==> config.mk <==
export PLATFORM = asap7
export DESIGN_NAME = if_stage_ppl_flat
export DESIGN_NICKNAME = d
export VERILOG_FILES = /design/src/rtl/if_stage_ppl_if.sv /design/src/rtl/if_stage_ppl.sv /design/src/flat_wrapper.sv
export SDC_FILE = /design/constraint.sdc
export NUM_CORES = 1
export LEC_CHECK = 0
export CORE_MARGIN = 1.5
export CORE_UTILIZATION = 54
export CORNER = TC
export CTS_CLUSTER_DIAMETER = 8
export DETAILED_ROUTE_END_ITERATION = 8
export DONT_BUFFER_PORTS = 1
export GPL_ROUTABILITY_DRIVEN = 1
export PLACE_DENSITY = 0.72
export SYNTH_ARGS = -nofsm -noshare
export SYNTH_HDL_FRONTEND = slang
export SYNTH_SLANG_ARGS = --single-unit
==> constraint.sdc <==
# times in ps, capacitances in fF
create_clock -name clk -period 502 [get_ports clk]
set_input_delay 0 -clock clk [delete_from_list [all_inputs] [get_ports clk]]
set_output_delay 0 -clock clk [all_outputs]
set_load 0.5 [all_outputs]
==> src/rtl/if_stage_ppl_if.sv <==
// Fetch-stage bus: hazard/redirect controls, instruction-memory port and IF/ID outputs.
// master = the fetch stage, slave = the surrounding datapath / hazard unit / memory.
interface if_stage_ppl_if #(
  parameter int unsigned PC_W    = 30,
  parameter int unsigned INSTR_W = 32
);
  logic               stall;
  logic               flush;
  logic               redirect;
  logic [PC_W-1:0]    redirect_pc;
  logic [INSTR_W-1:0] im_rdata;
  logic [PC_W-1:0]    im_addr;
  logic [PC_W-1:0]    PC;
  logic [INSTR_W-1:0] instruction;
  logic [INSTR_W-1:0] ID_instruction;
  logic [PC_W-1:0]    ID_PC;
  logic [PC_W-1:0]    ID_PC_plus1;
  logic               ID_valid;
  logic [31:0]        fetch_count;

  modport master (
    input  stall, flush, redirect, redirect_pc, im_rdata,
    output im_addr, PC, instruction, ID_instruction, ID_PC, ID_PC_plus1, ID_valid, fetch_count
  );

  modport slave (
    output stall, flush, redirect, redirect_pc, im_rdata,
    input  im_addr, PC, instruction, ID_instruction, ID_PC, ID_PC_plus1, ID_valid, fetch_count
  );
endinterface

==> src/rtl/if_stage_ppl.sv <==
// Instruction-fetch stage and IF/ID pipeline register of the 5-stage MIPS pipeline.
// Handles load-use stalls, EX redirects (branch/jump) and explicit flushes.
module if_stage_ppl #(
  parameter int unsigned        PC_W      = 30,
  parameter int unsigned        INSTR_W   = 32,
  parameter logic [PC_W-1:0]    RESET_PC  = '0,
  parameter logic [INSTR_W-1:0] NOP_INSTR = '0
) (
  input  logic clk,
  input  logic rst,
  if_stage_ppl_if.master bus
);

  logic [PC_W-1:0]    pc_q;
  logic [PC_W-1:0]    pc_inc;
  logic [INSTR_W-1:0] id_instr_q;
  logic [PC_W-1:0]    id_pc_q;
  logic [PC_W-1:0]    id_pc1_q;
  logic               id_valid_q;
  logic [31:0]        fetch_cnt_q;
  logic               bubble;
  logic               load;

  assign pc_inc = pc_q + PC_W'(1);

  // Redirect dominates stall: the EX branch is older than the ID load-use hazard.
  always_comb begin
    bubble = bus.redirect | bus.flush;
    load   = ~bubble & ~bus.stall;
  end

  always_ff @(posedge clk or posedge rst) begin
    if (rst) begin
      pc_q        <= RESET_PC;
      id_instr_q  <= NOP_INSTR;
      id_pc_q     <= '0;
      id_pc1_q    <= '0;
      id_valid_q  <= 1'b0;
      fetch_cnt_q <= '0;
    end else begin
      if (bus.redirect)
        pc_q <= bus.redirect_pc;
      else if (!bus.stall)
        pc_q <= pc_inc;

      if (bubble) begin
        id_instr_q <= NOP_INSTR;
        id_valid_q <= 1'b0;
      end else if (load) begin
        id_instr_q <= bus.im_rdata;
        id_pc_q    <= pc_q;
        id_pc1_q   <= pc_inc;
        id_valid_q <= 1'b1;
      end

      if (load && (fetch_cnt_q != '1))
        fetch_cnt_q <= fetch_cnt_q + 32'd1;
    end
  end

  assign bus.im_addr        = pc_q;
  assign bus.PC             = pc_q;
  assign bus.instruction    = bus.im_rdata;
  assign bus.ID_instruction = id_instr_q;
  assign bus.ID_PC          = id_pc_q;
  assign bus.ID_PC_plus1    = id_pc1_q;
  assign bus.ID_valid       = id_valid_q;
  assign bus.fetch_count    = fetch_cnt_q;

endmodule
==> src/flat_wrapper.sv <==
// flat-port wrapper written by rule: the top's interface ports become plain ports
module if_stage_ppl_flat 
#(
  parameter int unsigned        PC_W      = 30,
  parameter int unsigned        INSTR_W   = 32,
  parameter logic [PC_W-1:0]    RESET_PC  = '0,
  parameter logic [INSTR_W-1:0] NOP_INSTR = '0
)
  (clk, rst, bus_stall, bus_flush, bus_redirect, bus_redirect_pc, bus_im_rdata, bus_im_addr, bus_PC, bus_instruction, bus_ID_instruction, bus_ID_PC, bus_ID_PC_plus1, bus_ID_valid, bus_fetch_count);
  if_stage_ppl_if #(.PC_W(PC_W), .INSTR_W(INSTR_W)) bus_i ();
  input  logic clk;
  input  logic rst;
  input wire logic [$bits(bus_i.stall)-1:0] bus_stall;
  input wire logic [$bits(bus_i.flush)-1:0] bus_flush;
  input wire logic [$bits(bus_i.redirect)-1:0] bus_redirect;
  input wire logic [$bits(bus_i.redirect_pc)-1:0] bus_redirect_pc;
  input wire logic [$bits(bus_i.im_rdata)-1:0] bus_im_rdata;
  output wire logic [$bits(bus_i.im_addr)-1:0] bus_im_addr;
  output wire logic [$bits(bus_i.PC)-1:0] bus_PC;
  output wire logic [$bits(bus_i.instruction)-1:0] bus_instruction;
  output wire logic [$bits(bus_i.ID_instruction)-1:0] bus_ID_instruction;
  output wire logic [$bits(bus_i.ID_PC)-1:0] bus_ID_PC;
  output wire logic [$bits(bus_i.ID_PC_plus1)-1:0] bus_ID_PC_plus1;
  output wire logic [$bits(bus_i.ID_valid)-1:0] bus_ID_valid;
  output wire logic [$bits(bus_i.fetch_count)-1:0] bus_fetch_count;
  assign bus_i.stall = bus_stall;
  assign bus_i.flush = bus_flush;
  assign bus_i.redirect = bus_redirect;
  assign bus_i.redirect_pc = bus_redirect_pc;
  assign bus_i.im_rdata = bus_im_rdata;
  assign bus_im_addr = bus_i.im_addr;
  assign bus_PC = bus_i.PC;
  assign bus_instruction = bus_i.instruction;
  assign bus_ID_instruction = bus_i.ID_instruction;
  assign bus_ID_PC = bus_i.ID_PC;
  assign bus_ID_PC_plus1 = bus_i.ID_PC_plus1;
  assign bus_ID_valid = bus_i.ID_valid;
  assign bus_fetch_count = bus_i.fetch_count;
  if_stage_ppl #(.PC_W(PC_W), .INSTR_W(INSTR_W), .RESET_PC(RESET_PC), .NOP_INSTR(NOP_INSTR)) u_core (.clk(clk), .rst(rst), .bus(bus_i));
endmodule
## Word level (Yosys, flattened, before mapping)

Cells that the tools add are included.
Widths: inputs -> output; s select.

| operators by class | value |
|---|---|
| $add $sub $neg | 2 |
| equal/unequal tests | 2 |
| mux-type cells | 6 |
| bitwise logic cells | 4 |
| reduce and logical (&&, ||, !) cells | 3 |

Operators with widths:

| kind | number |
|---|---|
| $mux 32 | 2 |
| $mux 30 | 2 |
| $add 32x1->32 const B | 1 |
| $ne 32x32->1 const B | 1 |
| $add 30x1->30 const B | 1 |
| $mux 1 | 2 |
| $ne 2x1->1 const B | 1 |
| $not 1->1 | 2 |
| $reduce_and 2->1 | 1 |
| $reduce_bool 2->1 | 1 |
| $and 1x1->1 | 1 |
| $logic_and 1x1->1 | 1 |
| $or 1x1->1 | 1 |

| storage, ports and cells | value |
|---|---|
| register bits | 155 |
| input bits | 67 |
| word-level logic and storage cells | 23 |

## Longest topological paths before layout

Gate-level depths: netlist of run 1.

| logic depth | value |
|---|---|
| depth after elaboration | 5 |
| gate-level depth with buffers | 7 |
| mapped depth without buffers | 5 |

## Least setup slack after synthesis of run 1

OpenSTA, ideal clock, no wires.

| path | value |
|---|---|
| kind | reg-to-reg |
| start | register u_core.pc_q[0] (netlist: u_core.bus.PC[0]) |
| end | register u_core.pc_q[17] (netlist: u_core.bus.PC[17]) |
| library setup time | 8.5 ps |
| arrival time | 347.1 ps |
| setup slack | 146.4 ps |
| stages on the path, launching flop included | 8 |
| buffers on the path | 2 |
| clock period less this slack | 355.6 ps |
| cell sequence | DFFASRHQNx1 OR5x1 BUFx3 OR5x1 BUFx6f OR3x1 OR4x1 OA211x2 |

| on the way | value |
|---|---|
| longest elaborated chain between the ends | 3 |

RTL lines:

| what | line | text |
|---|---|---|
| from (decl) | if_stage_ppl.sv:14 | `logic [PC_W-1:0] pc_q;` |
| from (signal assigned) | if_stage_ppl.sv:42 | `pc_q <= bus.redirect_pc;` |
| from (signal assigned) | if_stage_ppl.sv:44 | `pc_q <= pc_inc;` |
| $add 30x1->30 | if_stage_ppl.sv:24 | `assign pc_inc = pc_q + PC_W'(1);` |
| $mux 30 | if_stage_ppl.sv:43 | `else if (!bus.stall)` |
| $mux 30 | if_stage_ppl.sv:41 | `if (bus.redirect)` |

No other way between the ends. The select of a mux whose other input is x is not followed.
A chain may end at the register's enable or synchronous reset.

## Final worst setup path of run 1

| path | value |
|---|---|
| start | register u_core.pc_q[0] (netlist: u_core.bus.PC[0]) |
| end | register u_core.pc_q[29] (netlist: u_core.bus.PC[29]) |

Same word-level chain as after synthesis.

==> results of run 1 <==
[placed cells by master, fill, tap and decap left out]
cell / Yosys / layout
BUFx2: 106 / 323
INVx1: 160 / 159
BUFx8: 0 / 1
OAI21x1: 24 / 24
INVx3: 0 / 5
OR3x1: 33 / 33
AOI21x1: 4 / 4
BUFx4: 0 / 1
NOR3x1: 2 / 2
AND2x2: 35 / 35
AO32x1: 32 / 32
BUFx3: 3 / 8
XNOR2x2: 45 / 45
OR4x1: 34 / 34
OR5x1: 11 / 11
INVx5: 0 / 3
OA211x2: 12 / 12
OA221x2: 1 / 1
NOR2x1: 12 / 12
XOR2x2: 2 / 2
AND4x1: 4 / 4
AO22x1: 8 / 8
OA21x2: 38 / 38
BUFx10: 0 / 18
AND3x1: 21 / 21
NAND2x1: 13 / 13
TIEHIx1: 1 / 155
INVx4: 0 / 2
AO221x1: 3 / 3
AO21x1: 44 / 44
AND5x1: 1 / 1
DFFASRHQNx1: 155 / 155
OR2x2: 40 / 40
[cells by family after synthesis]
family | share of synthesized area
other cells | 0.000369
xor+xnor | 0.0637
compound gates | 0.151
buf+inv | 0.128
simple gates | 0.161
flops | 0.496
[cells in the mapped netlist]
cell and number:
DFFASRHQNx1 155, AND3x1 21, INVx1 160, AO22x1 8
AND5x1 1, OR2x2 40, BUFx2 106, AND2x2 35
OA21x2 38, AND4x1 4, AO221x1 3, OR3x1 33
TIEHIx1 1, NOR3x1 2, AO21x1 44, XNOR2x2 45
OA211x2 12, OAI21x1 24, BUFx3 3, XOR2x2 2
NOR2x1 12, NAND2x1 13, AOI21x1 4, OA221x2 1
AO32x1 32, OR5x1 11, OR4x1 34, BUFx6f 1
[sequential cells by signal (all words and copies together) (netlist names)]
register and flops:
u_core.bus.ID_PC_plus1 30, u_core.bus.ID_instruction 32, u_core.bus.PC 30, u_core.bus.fetch_count 32, u_core.bus.ID_valid 1, u_core.bus.ID_PC 30
[routing by layer]
layer | routed length, microns | GRT usage | vias to the layer above
M1 | - | - | 3328
M2 | 958 | 0.227 | 4873
M3 | 1410 | 0.200 | 880
M4 | 416 | 0.0498 | 208
M5 | 124 | 0.0249 | 0
M6 | 0 | 0 | 0
M7 | 0 | 0 | -
[worst max-delay path: stages, from the launching register on]
cell and delay [ps]:
DFFASRHQNx1 82, OR5x1 70, OR5x1 93, OR3x1 77, OR4x1 47, OA211x2 38
BUFx2 19, BUFx2 17
[power by group through the flow]
stage	clock, mW	sequential [mW]	combinational [mW]
3_3_place_gp	0	0.390	0.167
3_5_place_dp	0	0.391	0.168
6_report	0.314	0.385	0.216
2_1_floorplan	0	0.385	0.164
4_1_cts	0.318	0.384	0.201
5_1_grt	0.328	0.388	0.230
[per-stage QoR]
stage / setup slack [ps] / area [sq um] / total power, mW / cells
3_3_place_gp: 92.3 / 121 / 0.557 / 1005
3_5_place_dp: 90.1 / 121 / 0.558 / 1005
6_report: 43.1 / 149 / 0.915 / 1357
2_1_floorplan: 81.2 / 125 / 0.549 / 999
4_1_cts: 65.9 / 141 / 0.903 / 1247
5_1_grt: 33.1 / 149 / 0.946 / 1357
[cell type report]
class                   instances  area [sq um]
fillers                      1054          65.8
flip-flops and latches        155          58.8
multi-input cells             419          44.5
repair buffers                328          24.1
inverters                     160          7.04
tie cells                     155          6.78
clock buffers                  23          4.07
well taps                     108          3.15
clock inverters                 9         0.758
[final timing paths]
path / start / end / cells after the start
worst max-delay path: u_core.bus.PC[0]$_DFFE_PP0P_ / u_core.bus.PC[29]$_DFFE_PP0P_ / 7
worst min-delay path: bus_redirect / u_core.bus.PC[3]$_DFFE_PP0P_ / 4
worst max register to register: u_core.bus.PC[0]$_DFFE_PP0P_ / u_core.bus.PC[29]$_DFFE_PP0P_ / 7
worst min register to register: u_core.bus.ID_PC[10]$_DFFE_PP0P_ / u_core.bus.ID_PC[10]$_DFFE_PP0P_ / 1
max in group asynchronous: rst / u_core.bus.ID_PC[19]$_DFFE_PP0P_ / 6
min in group asynchronous: rst / u_core.bus.ID_instruction[26]$_DFFE_PP0P_ / 6
==> impl_metrics.toml, run 1 <==
[run_status]
outcome = "finished with violations"
failed_checks = "negative hold slack"

[yosys]
ys_ff_latch = 155
avgSynthCellArea_sq_um = 0.140
synthCells = 845
netlist_top_cells_area = "DFFASRHQNx1 50%, BUFx2 6.5%, XNOR2x2 6.1%"
synth_top_area_frac = 0.496
synth_cell_type_count = 28
ys_seq_area_frac = 0.496
syn_area_sq_um = 118
synth.largest_area_cell = "DFFASRHQNx1"
synth_warnings = 1

[finish]
final_util = 0.694
drive_above_1_share = 0.428
fin_nets = 1303
antenna_cells = 0
syn2layout_area_growth_pct = 26.0

[floorplan]
die_h_microns = 17.8
die_x_microns = 17.8
core_area_sq_um = 215
initial_core_util = 0.551
dieArea_sq_um = 317
io_pins = 284
num_rows = 54

[sta]
hold_viol_final = 1
grt_setup_unrepaired = "false"
fin_tns_setup_ps = 0
clock_skew_ps = 5.86
setup_viol_count_final = 0
relSlewSlack = 0.402
max_freq_mhz = 2180
period_share = 0.914
tightest_slew_ps = 191
period_minus_slack_ps = 459
maxSlewViolCount = 0
hold_slack_ps = -0.650

[power]
switching_power_mw = 0.283
seq_power_share = 0.420
power.leakage_nw = 104
clkPwrFrac = 0.344
vdd_drop_max_mv = 2.39
p_per_area_nw_per_um2 = 6130
switching_share = 0.309
pwr-share-comb = 0.236
p_int_mw = 0.632

[clock_tree]
insertion_delay_ps = 85
cts_tree = "done"
h-tree-depth = 4
cts_root_buf = "BUFx4"
clk_pin_slew_ps = 16
cts_hold_buf = 210
cts.sinks = 155
clk_path_buf_depth = 2
cts_buffers = 17
cts_setup_buffers = 0

[worst_setup_path]
criticalPathCategory = "register to register"
critPathMaxFanout = 12
regToRegSetupSlack_ps = 43
cp-start-kind = "register"
cp-end-kind = "register"
cp.required_ps = 578
cp_data_arrival_time_ps = 535

[detailed_routing]
drtAntennaViolNets = 0
via_per_inst = 6.85
wire_per_inst_microns = 2.14
drt_iter0_drc = 176
drc = 0
vias = 9289
drtPass1Iterations = 4
drt-total-wl_microns = 2910

[placement]
gp_congestion = 0.558
place_hpwl_microns = 1820
io_buffer_count = 0

[global_route]
grt_overflow = 0
grt_pass1_wl_microns = 4220
grt_max_degree = 90
grt_pass1_vias = 7857
gr-usage-all-layers = 0.102

[hold_path]
hp-class = "input pin to register"

[job]
drv_cap = 0
Note: power is estimated with default switching activity, not from simulation.
==> run 2, diff against run 1 <==
CAP_MARGIN = 20   (was default)
RECOVER_POWER = 50   (was default)
==> run 2 against run 1 <==
Die area did not move. Clock skew rose by 0.21 ps. Global-route usage did not move. Fmax barely moved. Sequential share of layout area barely moved. Design area barely moved. Largest power group unchanged. Critical endpoint unchanged. First-iteration DRC count fell by 16%. Via count rose by 0.37%. Setup slack got worse by 0.10 ps. Hold slack got worse by 1.3 ps. Utilization fell by 0.061 points. The flow finishes with violations (negative hold slack, max-slew violations). Combinational power barely moved.
==> impl_metrics.toml, run 2 (synthesis results as in run 1) <==
[detailed_routing]
drt-total-wl_microns = 2910
drt_iter0_drc = 147
vias = 9323
wire_per_inst_microns = 2.14
drtPass1Iterations = 4
drc = 0
via_per_inst = 6.87
m3_length_microns = 1410
drtAntennaViolNets = 0
m2Wirelength_microns = 966
wl_m4_microns = 410

[run_status]
outcome = "finished with violations"
failed_checks = "negative hold slack, max-slew violations"

[sta]
tightest_slew_ps = 393
period_minus_slack_ps = 459
clock_skew_ps = 6.07
max_freq_mhz = 2180
relSlewSlack = -0.229
fin_tns_setup_ps = 0
period_share = 0.914
setup_viol_count_final = 0
hold_slack_ps = -1.94
grt_setup_unrepaired = "false"
hold_viol_final = 1
maxSlewViolCount = 90

[placement]
io_buffer_count = 0
place_hpwl_microns = 1820
gp_congestion = 0.558

[finish]
layout_common_cells = "326 x BUFx2, 159 x INVx1, 155 x DFFASRHQNx1, 155 x TIEHIx1, 45 x XNOR2x2"
layout_commonest_cell = "BUFx2"
fin_nets = 1303
antenna_cells = 0
drive_above_1_share = 0.428
syn2layout_area_growth_pct = 25.9
final_util = 0.693
fillers = 1058

[worst_setup_path]
regToRegSetupSlack_ps = 43
reg2reg_from = "u_core.bus.PC[0]$_DFFE_PP0P_"
critPathMaxFanout = 12
regToRegEndpoint = "u_core.bus.PC[29]$_DFFE_PP0P_"
cp-end-kind = "register"
cp.required_ps = 578
criticalPathCategory = "register to register"
critPathLaunch = "u_core.bus.PC[0]$_DFFE_PP0P_"
cp_data_arrival_time_ps = 535
endpoint = "u_core.bus.PC[29]$_DFFE_PP0P_"
reg2reg_depth = 7
cp-start-kind = "register"

[global_route]
grt_overflow = 0
groute.layer.m2.usage = 0.227
grt_pass1_vias = 7857
gr-usage-all-layers = 0.102
m3_usage = 0.200
grt_busiest_layer = "M2"
grt_max_degree = 90
grt_pass1_wl_microns = 4220
grt_util_m4 = 0.0498

[clock_tree]
insertion_delay_ps = 85
clk_path_buf_depth = 2
cts.sinks = 155
clk_pin_slew_ps = 16
cts_root_buf = "BUFx4"
h-tree-depth = 4
cts_buffers = 17
cts_tree = "done"

[job]
drv_cap = 0

[hold_path]
hp-class = "input pin to register"

[floorplan]
io_pins = 284
dieArea_sq_um = 317
die_x_microns = 17.8
die_h_microns = 17.8
core_area_sq_um = 215
num_rows = 54
initial_core_util = 0.551

[power]
power.leakage_nw = 104
vdd_drop_max_mv = 2.39
p_per_area_nw_per_um2 = 6140
[run 2: cell type report]
class	instances	area [sq um]	area share
sequential	155	58.8	0.394
inverter	160	7.04	0.0473
tap	108	3.15	0.0211
tie	155	6.78	0.0455
clock inverter	9	0.758	0.00509
multi-input combinational	419	44.5	0.298
timing repair buffer	328	24.0	0.161
clock buffer	23	4.07	0.0273
[run 2: timing repair]
| item | 4_1_cts | 5_1_grt |
|---|---|---|
| endpoints found under the hold margin | 164 | 42 |
| setup endpoints to repair | 0 | 0 |
| setup buffers | 0 | 0 |
| hold buffers | 210 | 110 |
[run 2: where the power goes]
group,switching (mW),total (mW),internal [mW]
registers,0.0360,0.385,0.349
clock network,0.143,0.314,0.172
logic,0.104,0.216,0.112
total,0.283,0.915,0.632
[run 2: worst min-delay path by stage]
stage	startpoint	end	slack [ps]	cells after the start
3_3_place_gp	bus_im_rdata[3]	bus_instruction[3]	0.02	0
5_1_grt	bus_redirect	u_core.bus.PC[3]$_DFFE_PP0P_	-3	4
3_5_place_dp	bus_im_rdata[26]	bus_instruction[26]	0.02	0
4_1_cts	bus_im_rdata[18]	u_core.bus.ID_instruction[18]$_DFFE_PP0P_	-46	3
6_report	bus_redirect	u_core.bus.PC[3]$_DFFE_PP0P_	-2	4
2_1_floorplan	bus_redirect_pc[5]	u_core.bus.PC[5]$_DFFE_PP0P_	7	1
[run 2: metrics by stage]
step	hold slack (ps)	total power, mW	std cells	worst slack [ps]	area (sq um)
CTS	-46.2	0.903	1247	65.9	141
detailed placement	0.0174	0.558	1005	90.1	121
global placement	0.0171	0.557	1005	92.3	121
finish	-1.94	0.915	1357	43.0	149
floorplan	7.14	0.549	999	81.2	125
global route	-3.23	0.946	1357	33.1	149
[run 2: metal layers]
metal,up-vias,share of wire
M1,3328,-
M2,4934,0.33
M3,850,0.48
M4,209,0.14
M5,2,0.042
M6,0,0
M7,-,0
[run 2: worst max-delay path: stages, from the launching register on]
cell and delay (ps):
DFFASRHQNx1 82, OR5x1 72, OR5x1 92, OR3x1 77
OR4x1 47, OA211x2 38, BUFx2 19, BUFx2 17
